<file path="src/rtl/dac_update_sequencer.sv">
// Multi-channel DAC update engine: snapshots all channel samples on a rate tick,
// shifts one SPI mode-0 frame per channel, then pulses LDAC low to update them together.
module dac_update_sequencer #(
  parameter int unsigned CHANNELS    = 2,
  parameter int unsigned DATA_WIDTH  = 12,
  parameter int unsigned ADDR_WIDTH  = 2,
  parameter int unsigned SCLK_HALF   = 2,
  parameter int unsigned LDAC_CYCLES = 2
) (
  input  logic                           i_clk,
  input  logic                           i_arst_n,
  input  logic                           i_enable,
  input  logic [15:0]                    i_rate_div,
  input  logic [CHANNELS*DATA_WIDTH-1:0] i_data,
  output logic                           o_sample_req,
  output logic                           o_busy,
  output logic                           o_overrun,
  output logic                           o_dac_cs_n,
  output logic                           o_dac_sclk,
  output logic                           o_dac_sdo,
  output logic                           o_dac_ldac_n
);

  localparam int unsigned FW      = ADDR_WIDTH + DATA_WIDTH;
  localparam int unsigned CH_W    = (CHANNELS > 1) ? $clog2(CHANNELS) : 1;
  localparam int unsigned PH_W    = $clog2(2 * FW + 1);
  localparam int unsigned CNT_MAX = (SCLK_HALF > LDAC_CYCLES) ? SCLK_HALF : LDAC_CYCLES;
  localparam int unsigned CNT_W   = $clog2(CNT_MAX + 1);
  localparam int unsigned SD_W    = CHANNELS * DATA_WIDTH;

  typedef enum logic [1:0] {
    IDLE  = 2'd0,
    FRAME = 2'd1,
    GAP   = 2'd2,
    LDAC  = 2'd3
  } state_t;

  state_t            state, state_d;
  logic [CH_W-1:0]   ch, ch_d;
  logic [PH_W-1:0]   phase, phase_d;
  logic [CNT_W-1:0]  cnt, cnt_d;
  logic [15:0]       rate_cnt;
  logic [SD_W-1:0]   snap;
  logic              wrap_c;
  logic [FW-1:0]     word_c;
  logic [FW-1:0]     word_sh_c;
  logic [PH_W-1:0]   bidx_c;
  logic              sclk_d, sdo_d;

  // Update-rate counter; wrap_c marks the cycle before the counter returns to 0 (tick cycle)
  assign wrap_c = i_enable && (i_rate_div != 16'd0) && (rate_cnt >= (i_rate_div - 16'd1));

  always_ff @(posedge i_clk or negedge i_arst_n) begin
    if (!i_arst_n) begin
      rate_cnt <= 16'd0;
    end else if (!i_enable || (i_rate_div == 16'd0) || wrap_c) begin
      rate_cnt <= 16'd0;
    end else begin
      rate_cnt <= rate_cnt + 16'd1;
    end
  end

  always_ff @(posedge i_clk or negedge i_arst_n) begin
    if (!i_arst_n) begin
      state <= IDLE;
      ch    <= '0;
      phase <= '0;
      cnt   <= '0;
      snap  <= '0;
    end else begin
      state <= state_d;
      ch    <= ch_d;
      phase <= phase_d;
      cnt   <= cnt_d;
      if ((state == IDLE) && o_sample_req) begin
        snap <= i_data;
      end
    end
  end

  always_comb begin
    state_d   = state;
    ch_d      = ch;
    phase_d   = phase;
    cnt_d     = cnt;
    sclk_d    = 1'b0;
    sdo_d     = 1'b0;
    word_c    = '0;
    word_sh_c = '0;
    bidx_c    = '0;

    unique case (state)
      IDLE: begin
        if (o_sample_req) begin
          state_d = FRAME;
          ch_d    = '0;
          phase_d = '0;
          cnt_d   = '0;
        end
      end
      FRAME: begin
        if (cnt == CNT_W'(SCLK_HALF - 1)) begin
          cnt_d = '0;
          if (phase == PH_W'(2 * FW)) begin
            state_d = GAP;
          end else begin
            phase_d = phase + PH_W'(1);
          end
        end else begin
          cnt_d = cnt + CNT_W'(1);
        end
      end
      GAP: begin
        if (cnt == CNT_W'(SCLK_HALF - 1)) begin
          cnt_d = '0;
          if (ch == CH_W'(CHANNELS - 1)) begin
            state_d = LDAC;
          end else begin
            state_d = FRAME;
            ch_d    = ch + CH_W'(1);
            phase_d = '0;
          end
        end else begin
          cnt_d = cnt + CNT_W'(1);
        end
      end
      LDAC: begin
        if (cnt == CNT_W'(LDAC_CYCLES - 1)) begin
          state_d = IDLE;
          cnt_d   = '0;
        end else begin
          cnt_d = cnt + CNT_W'(1);
        end
      end
      default: state_d = IDLE;
    endcase

    // SCLK is high on odd half-periods; data bit index advances on each falling edge, holding the last bit
    if (state_d == FRAME) begin
      word_c = FW'(snap[ch_d*DATA_WIDTH +: DATA_WIDTH]) | (FW'(ch_d) << DATA_WIDTH);
      bidx_c = phase_d >> 1;
      if (bidx_c > PH_W'(FW - 1)) begin
        bidx_c = PH_W'(FW - 1);
      end
      word_sh_c = word_c << bidx_c;
      sdo_d     = word_sh_c[FW-1];
      sclk_d    = phase_d[0];
    end
  end

  // Registered pin and status outputs, all derived from the next-cycle state
  always_ff @(posedge i_clk or negedge i_arst_n) begin
    if (!i_arst_n) begin
      o_sample_req <= 1'b0;
      o_overrun    <= 1'b0;
      o_busy       <= 1'b0;
      o_dac_cs_n   <= 1'b1;
      o_dac_sclk   <= 1'b0;
      o_dac_sdo    <= 1'b0;
      o_dac_ldac_n <= 1'b1;
    end else begin
      o_sample_req <= wrap_c && (state_d == IDLE);
      o_overrun    <= wrap_c && (state_d != IDLE);
      o_busy       <= (state_d != IDLE);
      o_dac_cs_n   <= (state_d != FRAME);
      o_dac_sclk   <= sclk_d;
      o_dac_sdo    <= sdo_d;
      o_dac_ldac_n <= (state_d != LDAC);
    end
  end

endmodule

</file>
<file path="config.mk">
export PLATFORM = ihp-sg13g2
export DESIGN_NAME = dac_update_sequencer
export DESIGN_NICKNAME = d
export VERILOG_FILES = /design/src/rtl/dac_update_sequencer.sv
export SDC_FILE = /design/constraint.sdc
export NUM_CORES = 1
export LEC_CHECK = 0
export BUFFER_PORTS_ARGS = -buffer_cell sg13g2_buf_2
export CAP_MARGIN = 20
export CELL_PAD_IN_SITES_DETAIL_PLACEMENT = 0
export CELL_PAD_IN_SITES_GLOBAL_PLACEMENT = 2
export CORE_ASPECT_RATIO = 0.5
export CORE_MARGIN = 30
export CORE_UTILIZATION = 43
export CTS_BUF_LIST = sg13g2_buf_4 sg13g2_buf_8
export CTS_CLUSTER_SIZE = 5
export DETAILED_ROUTE_END_ITERATION = 6
export GPL_TIMING_DRIVEN = 0
export PLACE_DENSITY_LB_ADDON = 0.1
export REMOVE_ABC_BUFFERS = 1
export SYNTH_ARGS = -nofsm -noshare
export SYNTH_HDL_FRONTEND = slang
export SYNTH_SLANG_ARGS = --single-unit
export TNS_END_PERCENT = 10
</file>
<file path="constraint.sdc">
create_clock -name i_clk -period 2.3 [get_ports i_clk]
set_input_delay 0.115 -clock i_clk [delete_from_list [all_inputs] [get_ports i_clk]]
set_output_delay 0.115 -clock i_clk [all_outputs]
set_load 0.02 [all_outputs]
</file>
==> results of run 1 <==
==> state kept, by name (all words and copies together) (netlist names), 2 cells and up <==
register / cells
snap: 24
cnt: 2
state: 2
rate_cnt: 16
phase: 5
==> layout make-up <==
class / count / area [um^2] / area share (%)
clock inverter: 7 / 38.1 / 0.521
inverter: 28 / 152 / 2.08
clock buffer: 17 / 401 / 5.48
timing repair buffer: 72 / 611 / 8.36
sequential: 57 / 2790 / 38.2
multi-input combinational: 291 / 3320 / 45.4
==> metrics by stage <==
step / power, mW / setup TNS, ps
floorplan: 1.74 / 0
global placement: 1.86 / -225
detailed placement: 1.88 / -2.93
CTS: 2.72 / 0
global route: 2.80 / 0
finish: 2.70 / 0
==> cell families (layout without fill, tap and decap cells) <==
family	count (synthesis)	in the layout	share of synthesized area [%]
compound gates	76	76	11.8
buf+inv	66	124	8.73
mux	36	36	10.7
simple gates	162	162	23.3
xor+xnor	17	17	3.69
flops	57	57	41.7
==> worst min path at each step <==
stage / slack, ps / end / cells after the start
after floorplan: 210 / ch / 0
final: 90 / snap[6] / 2
after detailed placement: 300 / cnt[1] / 1
after global placement: 290 / cnt[1] / 1
after CTS: 70 / snap[6] / 2
after global routing: 70 / snap[6] / 2
==> power by group through the flow <==
stage	registers [mW]	clock network, mW	logic, mW
6_report	1.49	0.839	0.374
4_1_cts	1.49	0.851	0.376
3_5_place_dp	1.50	0	0.374
2_1_floorplan	1.49	0	0.250
5_1_grt	1.50	0.891	0.413
3_3_place_gp	1.50	0	0.357
==> Yosys cell counts, drive strengths merged <==
| cell | number | area [um^2] |
|---|---|---|
| dfrbpq | 57 | 2790 |
| buf | 38 | 432 |
| mux2 | 33 | 604 |
| o21ai | 33 | 299 |
| inv | 28 | 152 |
| nor3 | 28 | 269 |
| nor2 | 24 | 178 |
| nand2 | 20 | 149 |
| a21oi | 19 | 172 |
| nand2b | 16 | 151 |
| a221oi | 13 | 189 |
| nor2b | 12 | 109 |
| xnor2 | 11 | 160 |
| and2 | 10 | 90.7 |
| nand3 | 10 | 90.7 |
| or2 | 9 | 83.5 |
| a21o | 7 | 88.9 |
| nor4 | 7 | 109 |
| and3 | 6 | 76.2 |
| nand4 | 6 | 65.3 |
| or3 | 6 | 79.8 |
| xor2 | 6 | 87.1 |
| a22oi | 4 | 43.4 |
| nand3b | 4 | 50.8 |
| mux4 | 3 | 114 |
| and4 | 2 | 29.0 |
| or4 | 2 | 29.0 |
==> worst reg2reg max path, delay by kind of cell (launching register included) <==
| family | cells | stage delay (ps) |
|---|---|---|
| AND/OR/NAND/NOR | 4 | 600 |
| buffers and inverters | 2 | 450 |
| AO/OA/AOI/OAI | 4 | 600 |
| flip-flops | 1 | 240 |
==> layer usage <==
metal	vias up	GRT usage, %
Metal5	-	0
Metal3	28	7.97
Metal4	0	0
Metal2	1401	12.8
Metal1	1598	-
==> qor_table.md, run 1 <==
| Stage | Result | Reported |
|---|---|---|
| pwr | Register share of total power | 55.1% |
| logic synthesis | Post-synthesis sequential area ratio | 41.7% |
| clock tree | Max Buffers Root-to-Sink | 2 |
| timing | Final setup margin | 246 ps |
| logic synthesis | Cell count after synthesis | 414 |
| drt | Wire length reported by the detailed router | 13000 um |
| flow run | Max-cap check violation count | 0 |
| timing | Slew of the pin with the lowest slew margin | 434 ps |
| timing | Remaining max-slew budget at the tightest pin | 82.7% |
| drt | DRC errors left | 0 |
| cells and area | Most frequent standard cell in the layout excluding fill and tap cells | sg13g2_dfrbpq_1 |
| cells and area | Final instance area | 0.00731 mm^2 |
| timing | Number of hold violations in the final report | 0 |
| pwr | Part of the power in combinational logic | 13.8% |
| critical path | Nature of the critical path startpoint | input port |
| drt | Metal3 routed WL | 5420 um |
| run status | Status | finished, violations left |
| placed design | Area of placed instances | 0.00687 mm^2 |
| cells and area | Post-layout net count | 510 |
| clock tree | Number of buffers created by CTS | 17 |
| drt | Post-detailed-route wirelength per cell | 27.6 um |
| timing | Final Setup Violations | 0 |
| critical path | Critical path data arrival time | 2160 ps |
| logic synthesis | Post-Synthesis Mean Instance Area | 16.2 um^2 |
| logic synthesis | Flops & latches, synth | 57 |
| clock tree | CTS tree | done |
| pwr | Internal Pwr Total | 2.17 mW |
| cells and area | Layout cell share with drive strength beyond 1 | 16.9% |
| cells and area | Antenna Diode Count | 0 |
| critical path | R2R Path End | o_sample_req |
| pwr | Leakage dissipation | 533 nW |
| pwr | Switching portion of total power | 19.7% |
| timing | Max-fanout violation count | 1 |
| placed design | Number of port buffers | 49 |
| critical path | Number of buffer and inverter instances along the worst setup path | 4 |
| drt | First drt pass iteration count | 4 |
| cells and area | Area growth, synth to finish | 9.24% |
| critical path | Crit-path slowest cell | sg13g2_nand4_1 |
| floorplanning | Chip width | 236 um |
| pwr | Worst VDD drop | 4.38 mV |
| drt | Via/cell ratio | 6.41 |
| floorplanning | Row Count | 23 |
| drt | Vias | 3027 |
| timing | Number of max-slew violations in the final report | 0 |
| floorplanning | Core area | 0.0153 mm^2 |
| grt | Aggregate global-route resource usage | 5.06% |
| clock tree | Number of sinks on the clock net | 57 |
| hold path | Tightest Hold Check Type | in -> reg |
| critical path | Largest delay share family, worst path | simple AND/OR/NAND/NOR gates |
| critical path | WS Path Type | in -> reg |
| timing | Final hold slack | 87.7 ps |
| critical path | Internal reg-to-reg setup slack | 290 ps |
| critical path | Data required time of the worst path | 2400 ps |
| grt | Number of antenna violations at the first check in global routing | 0 |
| timing | Final cycle utilization of the critical path | 89.3% |
| grt | Largest net degree at the start of global routing | 17 |
| logic synthesis | Count of yosys warnings during synthesis | 1 |
| clock tree | Cell at the root of the clock tree | sg13g2_buf_8 |
| grt | Via count of the first global-routing pass | 3214 |
| timing | Unrepaired setup endpoints after global routing | false |
| hold path | Launch point of the worst hold path | i_data[6] |
| clock tree | Hold_buf cts | 0 |
| cells and area | Utilization of the core after routing | 47.7% |
| critical path | Worst reg2reg path depth | 10 |
| placed design | Final weighted congestion in routability-driven placement | 0.478 |
| pwr | Switch Pwr | 0.531 mW |
| placed design | Sum of net half-perimeters after detailed placement | 10400 um |
| logic synthesis | Cell area after technology mapping | 0.00669 mm^2 |
| run status | Violations in the final reports | fanout limit |
| drt | Length of routed wiring on Metal2 | 7530 um |
| critical path | Delay of the slowest cell on the worst path | 320 ps |
| drt | 1st-iter DRT viols | 136 |
| floorplanning | Vertical die dimension | 148 um |
| grt | First-pass GRT wire length | 20600 um |
| clock tree | H-tree Lvls | 4 |
| cells and area | Commonest cells after routing, fill and taps aside | 57 x sg13g2_dfrbpq_1, 49 x sg13g2_buf_2, 35 x sg13g2_inv_1, 33 x sg13g2_o21ai_1, 30 x sg13g2_mux2_1 |
| clock tree | Setup Fix Bufs, Post-CTS | 0 |
| logic synthesis | Unique cell type count in the Yosys netlist | 39 |
| placed design | Cell Count Post-Placement | 448 |
| grt | Global-route congestion overflow total | 0 |
| critical path | CP max FO | 8 |
| clock tree | Clock Latency Late Sink | 220 ps |
| critical path | Number of stages on the worst setup path | 12 |
| cells and area | Final Instance Count excl. Fillers | 472 |
| floorplanning | Ports placed on the boundary | 50 |
| clock tree | Clock edge transition at the registers on the reported setup and hold paths | 30 ps |
| timing | Min Clock Period, post-route | 2050 ps |
| critical path | Cell seen most often among critical-path stages | sg13g2_buf_1 |
| clock tree | Post-cts gate resize count | 0 |
| timing | Worst Skew | 3.76 ps |
| critical path | End point of the critical path | o_sample_req |
| pwr | PD cells | 370 mW/mm^2 |
| critical path | Sequence of cells on the critical path | buf_2 > nor3_2 > buf_1 > nand4_1 > nand2_1 > a21oi_1 > or3_2 > a21o_1 > o21ai_1 > buf_1 > buf_1 > and2_1 |
| pwr | Clock share of power | 31.0% |
| critical path | Crit. End Element | register |
| drt | Length of routed Metal4 wiring | 84 um |
| drt | Final antenna-violating net count | 0 |
| floorplanning | Overall die area | 0.0350 mm^2 |
| timing | Fmax | 487 MHz |
| placed design | Post-place setup slack | -2.93 ps |
| drt | Top Layer Used | Metal4 |
| critical path | Reg-to-Reg Start | rate_cnt[0] |
| cells and area | Fill cell count | 928 |
| floorplanning | Tapcell count | 0 |
| critical path | Worst setup startpoint | i_rate_div[0] |
| floorplanning | Initial Util | 43.7% |
Power figures use the tool's default switching activity.
==> run 2: changes to the inputs <==
Settings changed: PLACE_DENSITY set to 0.89, PLACE_DENSITY_LB_ADDON 0.1 to not set.
==> qor_table.md, run 2 (synthesized netlist as in run 1, its figures left out) <==
| Stage | Result | Reported |
|---|---|---|
| clock tree | Hold_buf cts | 0 |
| timing | TNS Setup | 0 ps |
| drt | Post-detailed-route wirelength per cell | 25.9 um |
| timing | Final Setup Violations | 0 |
| cells and area | Register containing the most flip-flops in the final layout | snap |
| floorplanning | Overall die area | 0.0350 mm^2 |
| clock tree | Number of sinks on the clock net | 57 |
| drt | 1st-iter DRT viols | 193 |
| placed design | Cell Count Post-Placement | 451 |
| grt | Largest net degree at the start of global routing | 17 |
| floorplanning | Vertical die dimension | 148 um |
| timing | Final cycle utilization of the critical path | 82.5% |
| timing | Slew of the pin with the lowest slew margin | 426 ps |
| cells and area | Sequential cell area in the final layout | 0.00279 mm^2 |
| pwr | Overall power | 2.70 mW |
| clock tree | Post-cts gate resize count | 0 |
| cells and area | Utilization of the core after routing | 47.9% |
| drt | First drt pass iteration count | 5 |
| clock tree | Number of buffers created by CTS | 17 |
| cells and area | Biggest registers after layout | snap (24), rate_cnt (16), phase (5) |
| floorplanning | Ports placed on the boundary | 50 |
| drt | Wire length reported by the detailed router | 12300 um |
| critical path | Sequence of cells on the critical path | nand2b_1 > buf_1 > nor2_1 > a221oi_1 > buf_1 > nand2_1 > mux4_1 > o21ai_1 > a221oi_1 |
| timing | Number of hold violations in the final report | 0 |
| cells and area | Max reg flops | 24 |
| timing | Remaining max-slew budget at the tightest pin | 83.0% |
| placed design | Final weighted congestion in routability-driven placement | 0.482 |
| flow run | Max-cap check violation count | 0 |
| cells and area | Area growth, synth to finish | 9.57% |
| critical path | Data required time of the worst path | 2370 ps |
| timing | Max-fanout violation count | 1 |
| cells and area | Multi-input logic area | 0.00332 mm^2 |
| timing | Fmax | 527 MHz |
| critical path | Nature of the critical path startpoint | register |
| cells and area | Final instance area | 0.00733 mm^2 |
| grt | Global-route congestion overflow total | 0 |
| pwr | Leakage dissipation | 531 nW |
| timing | Min Clock Period, post-route | 1900 ps |
| clock tree | CTS tree | done |
| clock tree | Clock Latency Late Sink | 220 ps |
| clock tree | Max Buffers Root-to-Sink | 2 |
| critical path | Critical path data arrival time | 1970 ps |
| grt | Via count of the first global-routing pass | 3092 |
| critical path | Crit. End Element | register |
| pwr | PD cells | 368 mW/mm^2 |
| critical path | CP max FO | 8 |
| floorplanning | Core area | 0.0153 mm^2 |
| critical path | Number of buffer and inverter instances along the worst setup path | 2 |
| cells and area | Final Instance Count excl. Fillers | 475 |
| timing | Unrepaired setup endpoints after global routing | false |
| timing | Number of max-slew violations in the final report | 0 |
| cells and area | Commonest cells after routing, fill and taps aside | 57 x sg13g2_dfrbpq_1, 49 x sg13g2_buf_2, 35 x sg13g2_inv_1, 33 x sg13g2_o21ai_1, 30 x sg13g2_mux2_1 |
| clock tree | Cell at the root of the clock tree | sg13g2_buf_8 |
| critical path | Largest delay share family, worst path | compound AO/OA/AOI/OAI gates |
| cells and area | Post-layout net count | 513 |
| grt | First-pass GRT wire length | 19300 um |
| floorplanning | Chip width | 236 um |
| cells and area | Most frequent standard cell in the layout excluding fill and tap cells | sg13g2_dfrbpq_1 |
| pwr | Worst VDD drop | 3.28 mV |
| floorplanning | Tapcell count | 0 |
| drt | Final antenna-violating net count | 0 |
| cells and area | Fill cell count | 930 |
| cells and area | Antenna Diode Count | 0 |
| grt | Number of antenna violations at the first check in global routing | 0 |
| cells and area | Layout cell share with drive strength beyond 1 | 16.8% |
| floorplanning | Row Count | 23 |
| run status | Status | finished, violations left |
| placed design | Number of port buffers | 49 |
| clock tree | Setup Fix Bufs, Post-CTS | 0 |
| placed design | Area of placed instances | 0.00689 mm^2 |
| critical path | Crit-path slowest cell | sg13g2_a221oi_1 |
| drt | Via/cell ratio | 6.15 |
| floorplanning | Initial Util | 43.7% |
| timing | Final hold slack | 86.7 ps |
| clock tree | H-tree Lvls | 4 |
| grt | Aggregate global-route resource usage | 4.75% |
| run status | Violations in the final reports | fanout limit |
| timing | Final setup margin | 403 ps |
| placed design | Sum of net half-perimeters after detailed placement | 9780 um |
| drt | DRC errors left | 0 |
| drt | Vias | 2921 |
| critical path | WS Path Type | reg -> reg |
| placed design | Post-place setup slack | 227 ps |
| critical path | Internal reg-to-reg setup slack | 400 ps |
| hold path | Tightest Hold Check Type | in -> reg |
| critical path | Delay of the slowest cell on the worst path | 280 ps |
| timing | Worst Skew | 9.55 ps |
| clock tree | Clock edge transition at the registers on the reported setup and hold paths | 30 ps |
## run 2: cell count changes in the layout (fill, tap and decap cells not counted), sizes merged
cell  change
buf       +3
## run 2: final cells by class
type	count	share of cell area, %
Sequential cell	57	38.1
Inverter	28	2.08
Multi-Input combinational cell	291	45.2
Clock buffer	17	5.47
Clock inverter	7	0.520
Timing Repair Buffer	75	8.63
## run 2: power breakdown
group          total [mW]  internal [mW]  switching [mW]
clock               0.834          0.545           0.289
combinational       0.373          0.180           0.192
sequential           1.49           1.45          0.0420
total                2.70           2.17           0.523
## run 2: final timing paths
| check | endpoint | from | cells past startpoint |
|---|---|---|---|
| setup / recovery | o_dac_sdo | state[1] | 9 |
| hold / removal | snap[0] | i_data[0] | 2 |
| setup reg to reg | o_dac_sdo | state[1] | 9 |
| hold reg to reg | cnt[1] | cnt[1] | 1 |
| max in group asynchronous | snap[12] | i_arst_n | 4 |
| min in group asynchronous | phase[0] | i_arst_n | 2 |
## run 2: metal layers
metal / wire (um) / track usage, % / share of wire (%) / vias to the layer above
Metal1: - / - / - / 1602
Metal2: 7270 / 12.5 / 59 / 1291
Metal3: 4900 / 7.12 / 40 / 28
Metal4: 140 / 0 / 1.1 / 0
Metal5: 0 / 0 / 0 / -
==> run 3: changes to the inputs <==
Settings changed: CORE_UTILIZATION 43 to 36, PLACE_DENSITY 0.89 to 0.79.
Clock period 2.3 ns to 1.7 ns, I/O delays scaled along.
==> qor_table.md, run 3 (synthesized netlist as in run 1, its figures left out) <==
| Stage | Result | Reported |
|---|---|---|
| run status | Status | finished, violations left |
| run status | Violations in the final reports | fanout limit |
| pwr | Worst VDD drop | 5.01 mV |
| grt | Global-route congestion overflow total | 0 |
| drt | Length of routed wiring on Metal2 | 7580 um |
| pwr | Leakage dissipation | 700 nW |
| placed design | Number of port buffers | 49 |
| timing | Min Clock Period, post-route | 1630 ps |
| timing | Final cycle utilization of the critical path | 95.7% |
| clock tree | Number of sinks on the clock net | 57 |
| cells and area | Most frequent standard cell in the layout excluding fill and tap cells | sg13g2_buf_2 |
| clock tree | Cell at the root of the clock tree | sg13g2_buf_8 |
| timing | Fmax | 615 MHz |
| grt | Busiest grt layer | Metal2 |
| clock tree | Clock Latency Late Sink | 220 ps |
| clock tree | Clock edge transition at the registers on the reported setup and hold paths | 30 ps |
| drt | Via/cell ratio | 6.11 |
| timing | Final setup margin | 73.4 ps |
| drt | DRC errors left | 0 |
| placed design | Sum of net half-perimeters after detailed placement | 9930 um |
| timing | Remaining max-slew budget at the tightest pin | 89.7% |
| clock tree | Number of buffers created by CTS | 17 |
| timing | Unrepaired setup endpoints after global routing | true |
| cells and area | Post-layout net count | 535 |
| critical path | Crit. End Element | register |
| timing | Number of max-slew violations in the final report | 0 |
| critical path | Sequence of cells on the critical path | nand3b_1 > a221oi_1 > or4_1 > a221oi_1 > or3_2 > a21o_1 > o21ai_1 > buf_1 > buf_4 > and2_1 |
| drt | Length of routed Metal4 wiring | 152 um |
| placed design | Area of placed instances | 0.00690 mm^2 |
| grt | Metal2 Resource Use GR | 11.5% |
| drt | Final antenna-violating net count | 0 |
| timing | Number of hold violations in the final report | 0 |
| floorplanning | Overall die area | 0.0395 mm^2 |
| clock tree | Max Buffers Root-to-Sink | 2 |
| grt | Aggregate global-route resource usage | 4.37% |
| cells and area | Commonest cells after routing, fill and taps aside | 57 x sg13g2_buf_2, 52 x sg13g2_dfrbpq_1, 35 x sg13g2_inv_1, 34 x sg13g2_buf_1, 33 x sg13g2_o21ai_1 |
| drt | Vias | 3036 |
| cells and area | Register containing the most flip-flops in the final layout | snap |
| pwr | Overall power | 3.72 mW |
| drt | Metal3 routed WL | 5190 um |
| cells and area | Area growth, synth to finish | 13.4% |
| cells and area | Biggest registers after layout | snap (24), rate_cnt (16), phase (5) |
| drt | First drt pass iteration count | 4 |
| floorplanning | Row Count | 25 |
| grt | Metal4 routing resource usage after global routing | 0% |
| drt | Wire length reported by the detailed router | 12900 um |
| placed design | Final weighted congestion in routability-driven placement | 0.478 |
| placed design | Cell Count Post-Placement | 452 |
| cells and area | Antenna Diode Count | 0 |
| drt | Post-detailed-route wirelength per cell | 26.0 um |
| critical path | CP max FO | 8 |
| floorplanning | Core area | 0.0182 mm^2 |
| grt | Global Route Metal3 Usage | 6.59% |
| floorplanning | Chip width | 253 um |
| cells and area | Final Instance Count excl. Fillers | 497 |
| cells and area | Fill cell count | 1133 |
| grt | Via count of the first global-routing pass | 3228 |
| critical path | Critical path data arrival time | 1730 ps |
| critical path | Delay of the slowest cell on the worst path | 240 ps |
| critical path | Data required time of the worst path | 1810 ps |
| critical path | Crit-path slowest cell | sg13g2_dfrbpq_1 |
| timing | Slew of the pin with the lowest slew margin | 257 ps |
| cells and area | Final instance area | 0.00759 mm^2 |
| drt | 1st-iter DRT viols | 158 |
| critical path | WS Path Type | reg -> reg |
| placed design | Post-place setup slack | -302 ps |
| grt | First-pass GRT wire length | 20400 um |
| flow run | Max-cap check violation count | 0 |
| cells and area | Layout cell share with drive strength beyond 1 | 20.9% |
| floorplanning | Tapcell count | 0 |
| timing | Final Setup Violations | 0 |
| clock tree | H-tree Lvls | 4 |
| hold path | Tightest Hold Check Type | in -> reg |
| critical path | Cell seen most often among critical-path stages | sg13g2_a221oi_1 |
| floorplanning | Ports placed on the boundary | 50 |
| cells and area | Max reg flops | 24 |
| grt | Number of antenna violations at the first check in global routing | 0 |
| timing | Worst Skew | 3.29 ps |
| floorplanning | Initial Util | 36.8% |
| clock tree | CTS tree | done |
| cells and area | Utilization of the core after routing | 41.7% |
| timing | Max-fanout violation count | 1 |
| grt | Largest net degree at the start of global routing | 17 |
| floorplanning | Vertical die dimension | 156 um |
| critical path | Nature of the critical path startpoint | register |
| pwr | PD cells | 489 mW/mm^2 |
run 3: changes by cell type in the layout (fill, tap and decap cells not counted), sizes merged:
cell	change
buf	+22
run 3: final timing paths:
path                             start           end  slack, ps  cells past startpoint
setup reg to reg           rate_cnt[0]     o_overrun         70                     10
max in group asynchronous     i_arst_n  rate_cnt[10]        950                      4
hold / removal               i_data[8]       snap[8]         60                      2
setup / recovery           rate_cnt[0]     o_overrun         70                     10
hold reg to reg                 cnt[1]        cnt[1]        300                      1
min in group asynchronous     i_arst_n      snap[16]        160                      2
run 3: area by class of cell:
class                      count  area (um^2)  area share [%]
inverter                      28          152            2.01
clock buffer                  17          401            5.28
sequential                    57         2800            36.9
multi-input combinational    291         3350            44.1
timing repair buffer          97          851            11.2
clock inverter                 7         38.1           0.502
run 3: power by group:
part,internal (mW),switching (mW),total [mW]
registers,1.96,0.0578,2.02
clock network,0.737,0.395,1.13
logic,0.286,0.279,0.565
run 3: timing repair:
| action | 4_1_cts | 5_1_grt |
|---|---|---|
| gates resized for setup | 9 | 14 |
| hold buffers | 0 | 0 |
| pin swaps | 3 | 10 |
| endpoints found under the setup margin | 17 | 17 |
| setup buffers | 9 | 12 |
| hold endpoints to repair | 0 | 0 |
run 3: per-stage QoR:
step           hold slack (ps)  TNS (ps)
3_3_place_gp               277    -13270
4_1_cts                   44.4     -1.42
6_report                  56.5         0
2_1_floorplan              182      -670
3_5_place_dp               279     -4860
5_1_grt                   39.0     -32.5
run 3: worst max-delay path, delay by kind of cell (launching register included):
| family | cells | cell delay (ps) |
|---|---|---|
| compound gates | 4 | 470 |
| simple gates | 4 | 530 |
| flops | 1 | 240 |
| buf+inv | 2 | 290 |
run 3: routing by layer:
metal   share of wire (%)  up-vias
Metal5                  0        -
Metal4                1.2        0
Metal3                 40       31
Metal2                 59     1350
Metal1                  -     1655
